### config.mk
export PLATFORM = ihp-sg13g2
export DESIGN_NAME = pc_redirect_unit
export DESIGN_NICKNAME = d
export VERILOG_FILES = /design/src/rtl/pc_redirect_unit.sv
export SDC_FILE = /design/constraint.sdc
export NUM_CORES = 1
export LEC_CHECK = 0
export BUFFER_PORTS_ARGS = -buffer_cell sg13g2_buf_2
export CORE_MARGIN = 22
export CORE_UTILIZATION = 53
export DETAILED_ROUTE_END_ITERATION = 8
export GPL_TIMING_DRIVEN = 1
export HOLD_SLACK_MARGIN = 0.05
export PLACE_DENSITY_LB_ADDON = 0.1
export SLEW_MARGIN = 20
export SYNTH_ARGS = -nofsm -noshare
export SYNTH_HDL_FRONTEND = slang
export SYNTH_SLANG_ARGS = --single-unit
export TNS_END_PERCENT = 1
### constraint.sdc
create_clock -name clk -period 2.2 [get_ports clk]
set_input_delay 0.33 -clock clk [delete_from_list [all_inputs] [get_ports clk]]
set_output_delay 0.33 -clock clk [all_outputs]
set_load 0.02 [all_outputs]
### src/rtl/pc_redirect_unit.sv
// pc_redirect_unit: owns the PC, drives fetch requests, and sequences flush/bubble after redirects
module pc_redirect_unit #(
    parameter int               XLEN     = 32,
    parameter logic [XLEN-1:0]  RESET_PC = '0,
    parameter int               CNT_W    = 16
) (
    input  logic             clk,
    input  logic             reset_n,
    input  logic [1:0]       pc_sel,
    input  logic [XLEN-1:0]  branch_target,
    input  logic [XLEN-1:0]  jalr_target,
    input  logic [XLEN-1:0]  jal_target,
    input  logic             stall,
    input  logic             fetch_ready,
    output logic             fetch_valid,
    output logic [XLEN-1:0]  fetch_addr,
    output logic [XLEN-1:0]  pc,
    output logic [XLEN-1:0]  pc_plus4,
    output logic             flush_if_id,
    output logic             flush_id_ex,
    output logic             misaligned,
    output logic [CNT_W-1:0] redirect_count
);
    typedef enum logic [1:0] {BOOT, FETCH, SQUASH} state_t;
    state_t          state;
    logic            redirect;
    logic [XLEN-1:0] target;

    assign fetch_valid = state == FETCH;
    assign fetch_addr  = pc;
    assign pc_plus4    = pc + XLEN'(4);

    // Redirect is only meaningful while fetching; JALR target has bit0 cleared before use
    always_comb begin
        redirect = state == FETCH && pc_sel != 2'b11;
        target   = pc_sel == 2'b00 ? branch_target :
                   pc_sel == 2'b01 ? {jalr_target[XLEN-1:1], 1'b0} : jal_target;
    end

    // PC update, one-cycle squash bubble, flush pulses, sticky misalignment and redirect counter
    always_ff @(posedge clk or negedge reset_n) begin
        if (!reset_n) begin
            state          <= BOOT;
            pc             <= RESET_PC;
            flush_if_id    <= 1'b0;
            flush_id_ex    <= 1'b0;
            misaligned     <= 1'b0;
            redirect_count <= '0;
        end else begin
            flush_if_id <= redirect;
            flush_id_ex <= redirect && pc_sel == 2'b00;
            case (state)
                BOOT:   state <= FETCH;
                FETCH: begin
                    if (redirect) begin
                        pc             <= {target[XLEN-1:2], 2'b00};
                        misaligned     <= misaligned | (target[1:0] != 2'b00);
                        redirect_count <= &redirect_count ? redirect_count : redirect_count + 1'b1;
                        state          <= SQUASH;
                    end else if (!stall && fetch_ready) begin
                        pc <= pc_plus4;
                    end
                end
                SQUASH: state <= FETCH;
                default: state <= BOOT;
            endcase
        end
    end
endmodule

# Word-level counts from Yosys, hierarchy flattened
# Cells that the tools add are included.
[totals]
elab_cells = 34
input_bits = 102
ff_bits = 53
[op_classes]
reduce_logical = 13
eq_ne = 5
bitwise_logic = 2
addsub = 2
mux = 6
[op_table]
columns = ["operator", "n"]
rows = [
  ["$mux 32", 4],
  ["$add 32x3->32 const B", 1],
  ["$add 16x1->16 const B", 1],
  ["$reduce_and 16->1", 1],
  ["$eq 2x1->1 const B", 2],
  ["$logic_not 2->1", 2],
  ["$pmux 2 s2", 1],
  ["$reduce_and 2->1", 2],
  ["$reduce_bool 2->1", 2],
  ["$logic_and 1x1->1", 3],
  ["$reduce_and 3->1", 1],
  ["$eq 2x2->1 const B", 1],
  ["$mux 2", 1],
  ["$ne 2x1->1 const B", 1],
  ["$ne 2x2->1 const B", 1],
  ["$reduce_or 2->1", 1],
  ["$logic_not 1->1", 1],
  ["$not 1->1", 1],
  ["$or 1x1->1", 1],
]

# Depth between registers and ports, before layout
# Gate-level depths: netlist of run 1.
[logic_depth]
word_depth = 5
depth_mapped = 8

# Worst setup path after synthesis of run 1
# Ideal clock, no wire load.
[synth_path]
kind = "flip-flop to output port"
startpoint = "register pc[3] (netlist: fetch_addr[3])"
endpoint = "output port pc_plus4[23]"
slack_ns = 0.471
t_required_ns = 1.870
stages_incl_launch_ff = 8
arrival_time_ns = 1.399
path_buffers = 3
cell_sequence = "dfrbpq_1 > buf_4 > nand4_1 > buf_2 > nor4_2 > buf_2 > nand4_1 > xnor2_1"
[synth_via]
elab_chain_cells = 1
[synth_rtl]
columns = ["element", "line_no", "rtl"]
rows = [
  ["from (decl)", "17", "output logic [XLEN-1:0] pc,"],
  ["from (signal assigned)", "56", "pc <= {target[XLEN-1:2], 2'b00};"],
  ["from (signal assigned)", "61", "pc <= pc_plus4;"],
  ["$add 32x3->32", "31", "assign pc_plus4 = pc + XLEN'(4);"],
  ["to (decl)", "18", "output logic [XLEN-1:0] pc_plus4,"],
]
# No other way between the ends.

# Worst setup path in the final report of run 1
[layout_path]
startpoint = "register pc[12] (netlist: fetch_addr[12])"
endpoint = "output port pc_plus4[23]"
# Same word-level chain as after synthesis.

==> results of run 1 <==
-- area by class of cell --
class                      instances  area share
sequential                        51       0.277
timing repair buffer             264       0.255
clock buffer                       9      0.0145
multi-input combinational        389       0.438
tie                                6     0.00483
clock inverter                     5     0.00302
inverter                          14     0.00845
-- worst max-delay path, stage by stage, from the launching register on --
cell,delay (ns)
dfrbpq_1,0.27
nand4_1,0.24
nor4_2,0.26
buf_2,0.19
buf_1,0.12
nand4_1,0.15
xnor2_1,0.12
buf_2,0.11
-- Yosys cell counts --
cell | n | area, µm²
a21o_1 | 13 | 165
a21oi_1 | 48 | 435
a22oi_1 | 7 | 75.9
and2_1 | 26 | 236
and3_1 | 6 | 76.2
and4_1 | 4 | 58.1
buf_1 | 72 | 523
buf_2 | 5 | 45.4
buf_4 | 2 | 29.0
buf_8 | 2 | 47.2
dfrbpq_1 | 51 | 2500
inv_1 | 14 | 76.2
mux2_1 | 4 | 72.6
nand2_1 | 61 | 443
nand2b_1 | 31 | 281
nand3_1 | 30 | 272
nand3b_1 | 4 | 50.8
nand4_1 | 25 | 272
nor2_1 | 9 | 65.3
nor2b_1 | 2 | 18.1
nor3_1 | 5 | 45.4
nor3_2 | 1 | 16.3
nor4_1 | 4 | 43.5
nor4_2 | 1 | 21.8
o21ai_1 | 49 | 445
or2_1 | 4 | 36.3
or3_1 | 1 | 12.7
tielo | 1 | 7.26
xnor2_1 | 30 | 435
xor2_1 | 24 | 348
-- power groups by stage --
stage / clock, mW / combinational (mW) / sequential [mW]
after global placement: 0 / 2.13 / 1.94
after floorplan: 0 / 1.22 / 2.05
after global routing: 0.409 / 2.33 / 1.99
final: 0.370 / 2.15 / 1.95
after detailed placement: 0 / 2.16 / 1.96
after CTS: 0.376 / 2.17 / 1.95
-- worst max-delay path by stage --
stage                        start      endpoint  slack, ns
finish              fetch_addr[12]  pc_plus4[23]       0.18
global route        fetch_addr[12]  pc_plus4[23]      -0.02
CTS                 fetch_addr[12]  pc_plus4[23]       0.13
detailed placement  fetch_addr[12]  pc_plus4[23]       0.41
global placement    fetch_addr[12]  pc_plus4[23]       0.43
floorplan            fetch_addr[3]  pc_plus4[23]       0.47
-- flip-flops by register name, indices dropped and copies added (netlist names) --
name,flops
flush_if_id,1
state,2
flush_id_ex,1
misaligned,1
fetch_addr,30
redirect_count,16
-- cell families (layout without fill, tap and decap cells) --
family,Yosys count,count (layout),share of synthesized area
AO/OA/AOI/OAI,117,117,0.157
flip-flops,51,51,0.349
AND/OR/NAND/NOR,214,214,0.272
buffers and inverters,95,292,0.101
multiplexers,4,4,0.0101
XOR/XNOR,54,54,0.110
other,1,6,0.00101
-- per-layer routing --
layer	GRT usage	up-vias	share of wire
Metal1	-	2222	-
Metal2	0.267	1934	0.54
Metal3	0.163	73	0.44
Metal4	0.00266	2	0.021
Metal5	0	-	0.00015
-- stage by stage --
step,cell area (µm²),setup TNS (ns)
floorplan,7190,0
global placement,8840,0
detailed placement,8840,0
CTS,9000,0
global route,9020,-0.0199
finish,9020,0
-- what timing repair did --
action	CTS	global route
gates resized for setup	0	2
endpoints found under the setup margin	0	5
hold buffers	0	0
setup buffers	0	0
==> out/metrics.cfg, run 1 <==
[finish]
mostFrequentLayoutCell=buf_2
fillCellCount=726
mostFrequentLayoutCells=211 x buf_2, 61 x nand2_1, 53 x buf_1, 51 x dfrbpq_1, 49 x o21ai_1
num_antenna_cells=0
nNetsFinal=837
stdcell_count=738
regArea_um2=2500
multiInputGateArea_um2=3950
drive_gt1_frac=0.304
final_util=0.688
synthToLayoutAreaGrowth_pct=26.2

[clock_network]
cts_max_path_buffers=2
h-tree-depth=3
cts_made_buffers=9
cts_tree=done
clock-sinks=51
clock-root-buffer=buf_4
clk_latency_ns=0.24
path_clk_slew_ns=0.05

[grt]
grt_pass1_vias=4265
grt_first_pass_wirelength_mm=30.8
grt_max_degree=9
grt_overflow_total=0
track_usage=0.105
antenna_found_initial=0

[critical_path]
worstReg2RegEnd=fetch_addr[22]
worstPathArrival_ns=1.69
critPathRequiredTime_ns=1.87
cp-start-kind=flip-flop
crit_path_max_fanout=8
reg2reg_from=fetch_addr[12]
rr_worst_depth=7
end_kind=primary output
rrSetupSlack_ns=0.62
crit_type=reg2out

[timing]
max_freq_ghz=0.494
worstMarginPinSlew_ns=0.344
maxSlewViolCount=0
setup_viol=0
period_needed_ns=2.02
period_share=0.920
max_slew_margin=0.863
rsz0062_at_grt=true
drv_fanout=0
whs_ns=0.278
clock_skew_ns=0.00724
hold_viol_final=0
layout_setup_ws_ns=0.177

[logic_synthesis]
synth_warnings=1
ys_seq_elements=51
synthDistinctLibCells=30
avgSynthCellArea_um2=13.3
syn-instance-count=536
ys_seq_area_frac=0.349
synthesis.area_um2=7150

[die]
initial_core_util=0.545
io-pin-count=218
die_h_um=160
die-area_um2=25700
tapCellCount=0
num_rows=30
die_x_um=160
core_um2=13100

[power]
p_int_mw=2.66
power_frac_seq=0.436
ir_drop_mv=14.2
finalPower_mw=4.47
clkPwrFrac=0.083
pwr-share-comb=0.481
powerDensity_nw_per_um2=495
p_sw_mw=1.81
swShare=0.404
leakagePower_nw=300

[flow_run]
maxCapViolations=0

[hold_path]
hold-path-endpoint=state[0]
min_from=state[0]
hold_class=reg2reg
min_path_cells=1

[placed_design]
place.gp.congestion=0.625
dp_cells=724
io_buffer_count=210
place_hpwl_mm=17.4
post-place-ws_ns=0.412

[drt]
metal4_length_um=437
viasPerCell=5.73
drtIter0Drc=259
drc=0
metal3_length_mm=9.02
wl_metal2_mm=11.0
postRouteAntennaNets=0
wl_per_cell_um=27.7
dr.pass1.iters=4
num_vias=4231
drt-total-wl_mm=20.4

[status]
status=finished clean

Note: power is estimated with default switching activity, not from simulation.
==> run 2: changes to the inputs <==
Settings changed: CORE_UTILIZATION 53 to 50.
==> run 2 against run 1 <==
Hold slack lost 0.0044 ns. Combinational power is essentially flat. Final area grew 0.38%. Sequential share of layout area shrank 0.11 points. Routed wire length grew 0.92%. Flip-flop and latch count is the same. Fmax grew 1.8%. Final cell count grew 0.54%. Critical path depth shrank 1. First-iteration DRC count shrank 24%. Register-to-register slack is essentially flat. Critical path type unchanged. Critical endpoint is now pc_plus4[17].
==> out/metrics.cfg, run 2 (same netlist as run 1, synthesis figures left out) <==
[status]
status=finished clean

[die]
num_rows=31
die_h_um=164
core_um2=14000
io-pin-count=218
initial_core_util=0.511
die_x_um=164
tapCellCount=0
die-area_um2=26800

[finish]
drive_gt1_frac=0.305
final_util=0.647
mostFrequentLayoutCells=213 x buf_2, 61 x nand2_1, 53 x buf_1, 51 x dfrbpq_1, 49 x o21ai_1
num_antenna_cells=0
largest_register_ffs=30
synthToLayoutAreaGrowth_pct=26.6
nNetsFinal=841
stdcell_count=742
mostFrequentLayoutCell=buf_2
fillCellCount=756
final_area_um2=9060

[critical_path]
rrSetupSlack_ns=0.63
crit_path_max_fanout=8
crit_type=reg2out
reg2reg_from=state[1]
rr_worst_depth=8
critPathRequiredTime_ns=1.87
worstReg2RegEnd=fetch_addr[14]
worstPathArrival_ns=1.66
cp-start-kind=flip-flop
end_kind=primary output

[grt]
grt_max_degree=9
grt_pass1_vias=4462
track_usage=0.101
antenna_found_initial=0
grt_first_pass_wirelength_mm=30.3
grt_overflow_total=0

[clock_network]
cts_tree=done
clock-root-buffer=buf_4
cts-resized-gates=0
clk_latency_ns=0.23
cts_made_buffers=9
path_clk_slew_ns=0.05
cts_max_path_buffers=2
h-tree-depth=3
clock-sinks=51

[flow_run]
maxCapViolations=0

[drt]
wl_per_cell_um=27.8
postRouteAntennaNets=0
drc=0
viasPerCell=5.71
drtIter0Drc=196
drt-total-wl_mm=20.6
dr.pass1.iters=4
num_vias=4236

[placed_design]
io_buffer_count=210
post-place-ws_ns=0.298
place_hpwl_mm=17.3
placed_area_um2=8870
dp_cells=726
place.gp.congestion=0.608

[hold_path]
hold_class=reg2reg
min_path_cells=1
hold-path-endpoint=state[0]
min_from=state[0]

[power]
p_int_mw=2.67
ir_drop_mv=22.1
power_frac_seq=0.436
leakagePower_nw=358
powerDensity_nw_per_um2=491
clkPwrFrac=0.083
pwr-share-comb=0.481
p_sw_mw=1.79
swShare=0.401

[timing]
period_share=0.903
max_freq_ghz=0.503
drv_fanout=0
hold_viol_final=0
tns_ns=0
period_needed_ns=1.99
clock_skew_ns=0.00760
worstMarginPinSlew_ns=0.391
maxSlewViolCount=0
max_slew_margin=0.844
rsz0062_at_grt=false
setup_viol=0
layout_setup_ws_ns=0.212

-- run 2: cell types whose count changed in the layout (fill, tap and decap cells not counted), sizes merged --
cell / delta
buf: +4
-- run 2: layout make-up --
cell class / count / area (µm²) / share of cell area
Timing Repair Buffer: 268 / 2360 / 0.260
Inverter: 14 / 76.2 / 0.00841
Tie cell: 6 / 43.5 / 0.00481
Sequential cell: 51 / 2500 / 0.276
Clock inverter: 5 / 27.2 / 0.00300
Clock buffer: 9 / 131 / 0.0144
Multi-Input combinational cell: 389 / 3930 / 0.433
-- run 2: per-layer routing --
metal,up-vias,track usage,wire (µm)
Metal2,1924,0.249,10600
Metal3,85,0.164,9420
Metal1,2225,-,-
Metal4,2,0.00224,527
Metal5,-,0,18
-- run 2: power groups by stage --
stage | Sequential, mW | Combinational [mW] | Clock, mW
after floorplan | 2.05 | 1.22 | 0
after global placement | 1.94 | 2.14 | 0
after detailed placement | 1.96 | 2.16 | 0
after CTS | 1.94 | 2.17 | 0.378
after global routing | 1.98 | 2.32 | 0.414
final | 1.94 | 2.14 | 0.370
-- run 2: how the worst max path moves through the flow --
stage	slack (ns)	to	from	depth (start not counted)
floorplan	0.47	pc_plus4[23]	fetch_addr[3]	7
global placement	0.37	pc_plus4[21]	fetch_addr[12]	6
detailed placement	0.30	pc_plus4[21]	fetch_addr[12]	6
CTS	0.02	pc_plus4[21]	fetch_addr[12]	6
global route	0.007	pc_plus4[31]	fetch_addr[20]	6
finish	0.21	pc_plus4[17]	fetch_addr[3]	6
-- run 2: per-stage QoR --
stage,power (mW),hold slack (ns)
after global routing,4.72,0.283
final,4.45,0.273
after CTS,4.49,0.273
after global placement,4.09,0.254
after detailed placement,4.12,0.258
after floorplan,3.26,0.241
-- run 2: timing repair --
action | 4_1_cts | 5_1_grt
hold endpoints to repair | 0 | 0
hold buffers | 0 | 0
setup buffers | 0 | 2
setup endpoints to repair | 0 | 11
-- run 2: critical path, cell delays in order (launching register included) --
cell      delay [ns]
dfrbpq_1        0.28
nand4_1         0.19
buf_1           0.18
nor4_1          0.37
nand3_1         0.17
xnor2_1         0.12
buf_2           0.11
==> run 3: changes to the inputs <==
Settings changed: CORE_UTILIZATION 50 to 44.
==> run 3 against run 2 <==
Fmax decreased by 1.2%. Critical path depth unchanged. Setup slack got worse by 0.023 ns. Register-to-register slack got worse by 0.09 ns. Sequential share of layout area increased by 0.19 points. Final area decreased by 0.68%. Utilization decreased by 8.0 points. Routed wire length decreased by 0.57%. Global-route usage decreased by 1.0 points. Flip-flop and latch count unchanged. Clock power about the same. Critical path type unchanged. Largest cell class unchanged.
==> out/metrics.cfg, run 3 (same netlist as run 1, synthesis figures left out) <==
[status]
status=finished clean

[timing]
period_needed_ns=2.01
maxSlewViolCount=0
worstMarginPinSlew_ns=0.394
max_slew_margin=0.843
max_freq_ghz=0.497
whs_ns=0.270
rsz0062_at_grt=false
hold_viol_final=0
clock_skew_ns=0.00663
period_share=0.914
tns_ns=0
drv_fanout=0
setup_viol=0

[critical_path]
crit_type=reg2out
critPathRequiredTime_ns=1.87
cp-start-kind=flip-flop
crit_path_max_fanout=8
max_stage_delay_ns=0.37
cp_num_buf_inv=1
crit_family=simple AND/OR/NAND/NOR gates
end_kind=primary output
worstPathArrival_ns=1.68
crit_slowest_cell=nor4_1
crit_path_cell_trace=nand4_1, nor4_1, and2_1, nand2_1, xnor2_1, buf_2

[clock_network]
cts_max_path_buffers=2
clock-sinks=51
cts_setup_buffers=0
hold_buffers=0
clock-root-buffer=buf_4
clk_latency_ns=0.24
cts_tree=done
h-tree-depth=3
cts-resized-gates=0
cts_made_buffers=9
path_clk_slew_ns=0.05

[grt]
busiest_layer=Metal2
grt_max_degree=9
antenna_found_initial=0
track_usage=0.0909
grt_use_metal3=0.156
use_metal4=0.00158
grt_pass1_vias=4400
grt_overflow_total=0
use_metal2=0.212
grt_first_pass_wirelength_mm=30.0

[flow_run]
maxCapViolations=0

[power]
leakagePower_nw=468
powerDensity_nw_per_um2=493
ir_drop_mv=7.30

[placed_design]
io_buffer_count=210
place.gp.congestion=0.595
dp_cells=723
place_hpwl_mm=17.5

[finish]
stdcell_count=737
mostFrequentLayoutCell=buf_2
drive_gt1_frac=0.303
mostFrequentLayoutCells=212 x buf_2, 61 x nand2_1, 51 x dfrbpq_1, 51 x buf_1, 49 x o21ai_1
final_util=0.567
num_antenna_cells=0
nNetsFinal=836
largest_register_ffs=30
synthToLayoutAreaGrowth_pct=25.8

[hold_path]
hold_class=reg2reg

[die]
io-pin-count=218
core_um2=15900
die_x_um=171
num_rows=33
tapCellCount=0
die-area_um2=29400
die_h_um=171
initial_core_util=0.451

[drt]
postRouteAntennaNets=0
num_vias=4131
drt-total-wl_mm=20.5
drc=0
drtIter0Drc=206
dr.pass1.iters=4
wl_per_cell_um=27.8
viasPerCell=5.61

## run 3: cell count changes in the layout (fill, tap and decap cells not counted)
| cell | delta |
|---|---|
| buf_4 | -1 |
| buf_8 | -1 |
| buf_1 | -2 |
| buf_2 | -1 |
## run 3: worst paths after layout
kind,from,to,slack (ns),cells after the start
worst min-delay path,state[0],state[0],0.27,1
worst max register to register,fetch_addr[12],fetch_addr[22],0.54,7
worst min register to register,state[0],state[0],0.27,1
min in group asynchronous,reset_n,misaligned,0.34,1
worst max-delay path,fetch_addr[20],pc_plus4[30],0.19,6
max in group asynchronous,reset_n,fetch_addr[7],1.30,3
## run 3: metal layers
| layer | wire, µm | up-vias |
|---|---|---|
| Metal1 | - | 2213 |
| Metal2 | 10300 | 1844 |
| Metal3 | 9830 | 74 |
| Metal4 | 318 | 0 |
| Metal5 | 0 | - |
## run 3: power by group
part	internal (mW)	switching, mW
Sequential	1.67	0.282
Combinational	0.840	1.28
Clock	0.158	0.211
## run 3: worst register-to-register path: stages (launching register included)
cell      delay [ns]
dfrbpq_1        0.26
nand4_1         0.24
nor4_2          0.28
buf_1           0.23
buf_1           0.14
nand4_1         0.15
xor2_1          0.13
o21ai_1         0.09
## run 3: through the flow
step	setup slack [ns]	instance area, µm²	total power, mW
final	0.189	9000	4.44
after floorplan	0.471	7190	3.26
after global placement	0.438	8840	4.10
after detailed placement	0.415	8840	4.12
after global routing	0.0244	9000	4.71
after CTS	0.139	9000	4.49
## run 3: cell type report
type | instances | area (µm²)
clock inverter | 5 | 27.2
tie | 6 | 43.5
clock buffer | 9 | 131
inverter | 14 | 76.2
multi-input combinational | 389 | 3930
timing repair buffer | 263 | 2290
fill | 952 | 6870
sequential | 51 | 2500
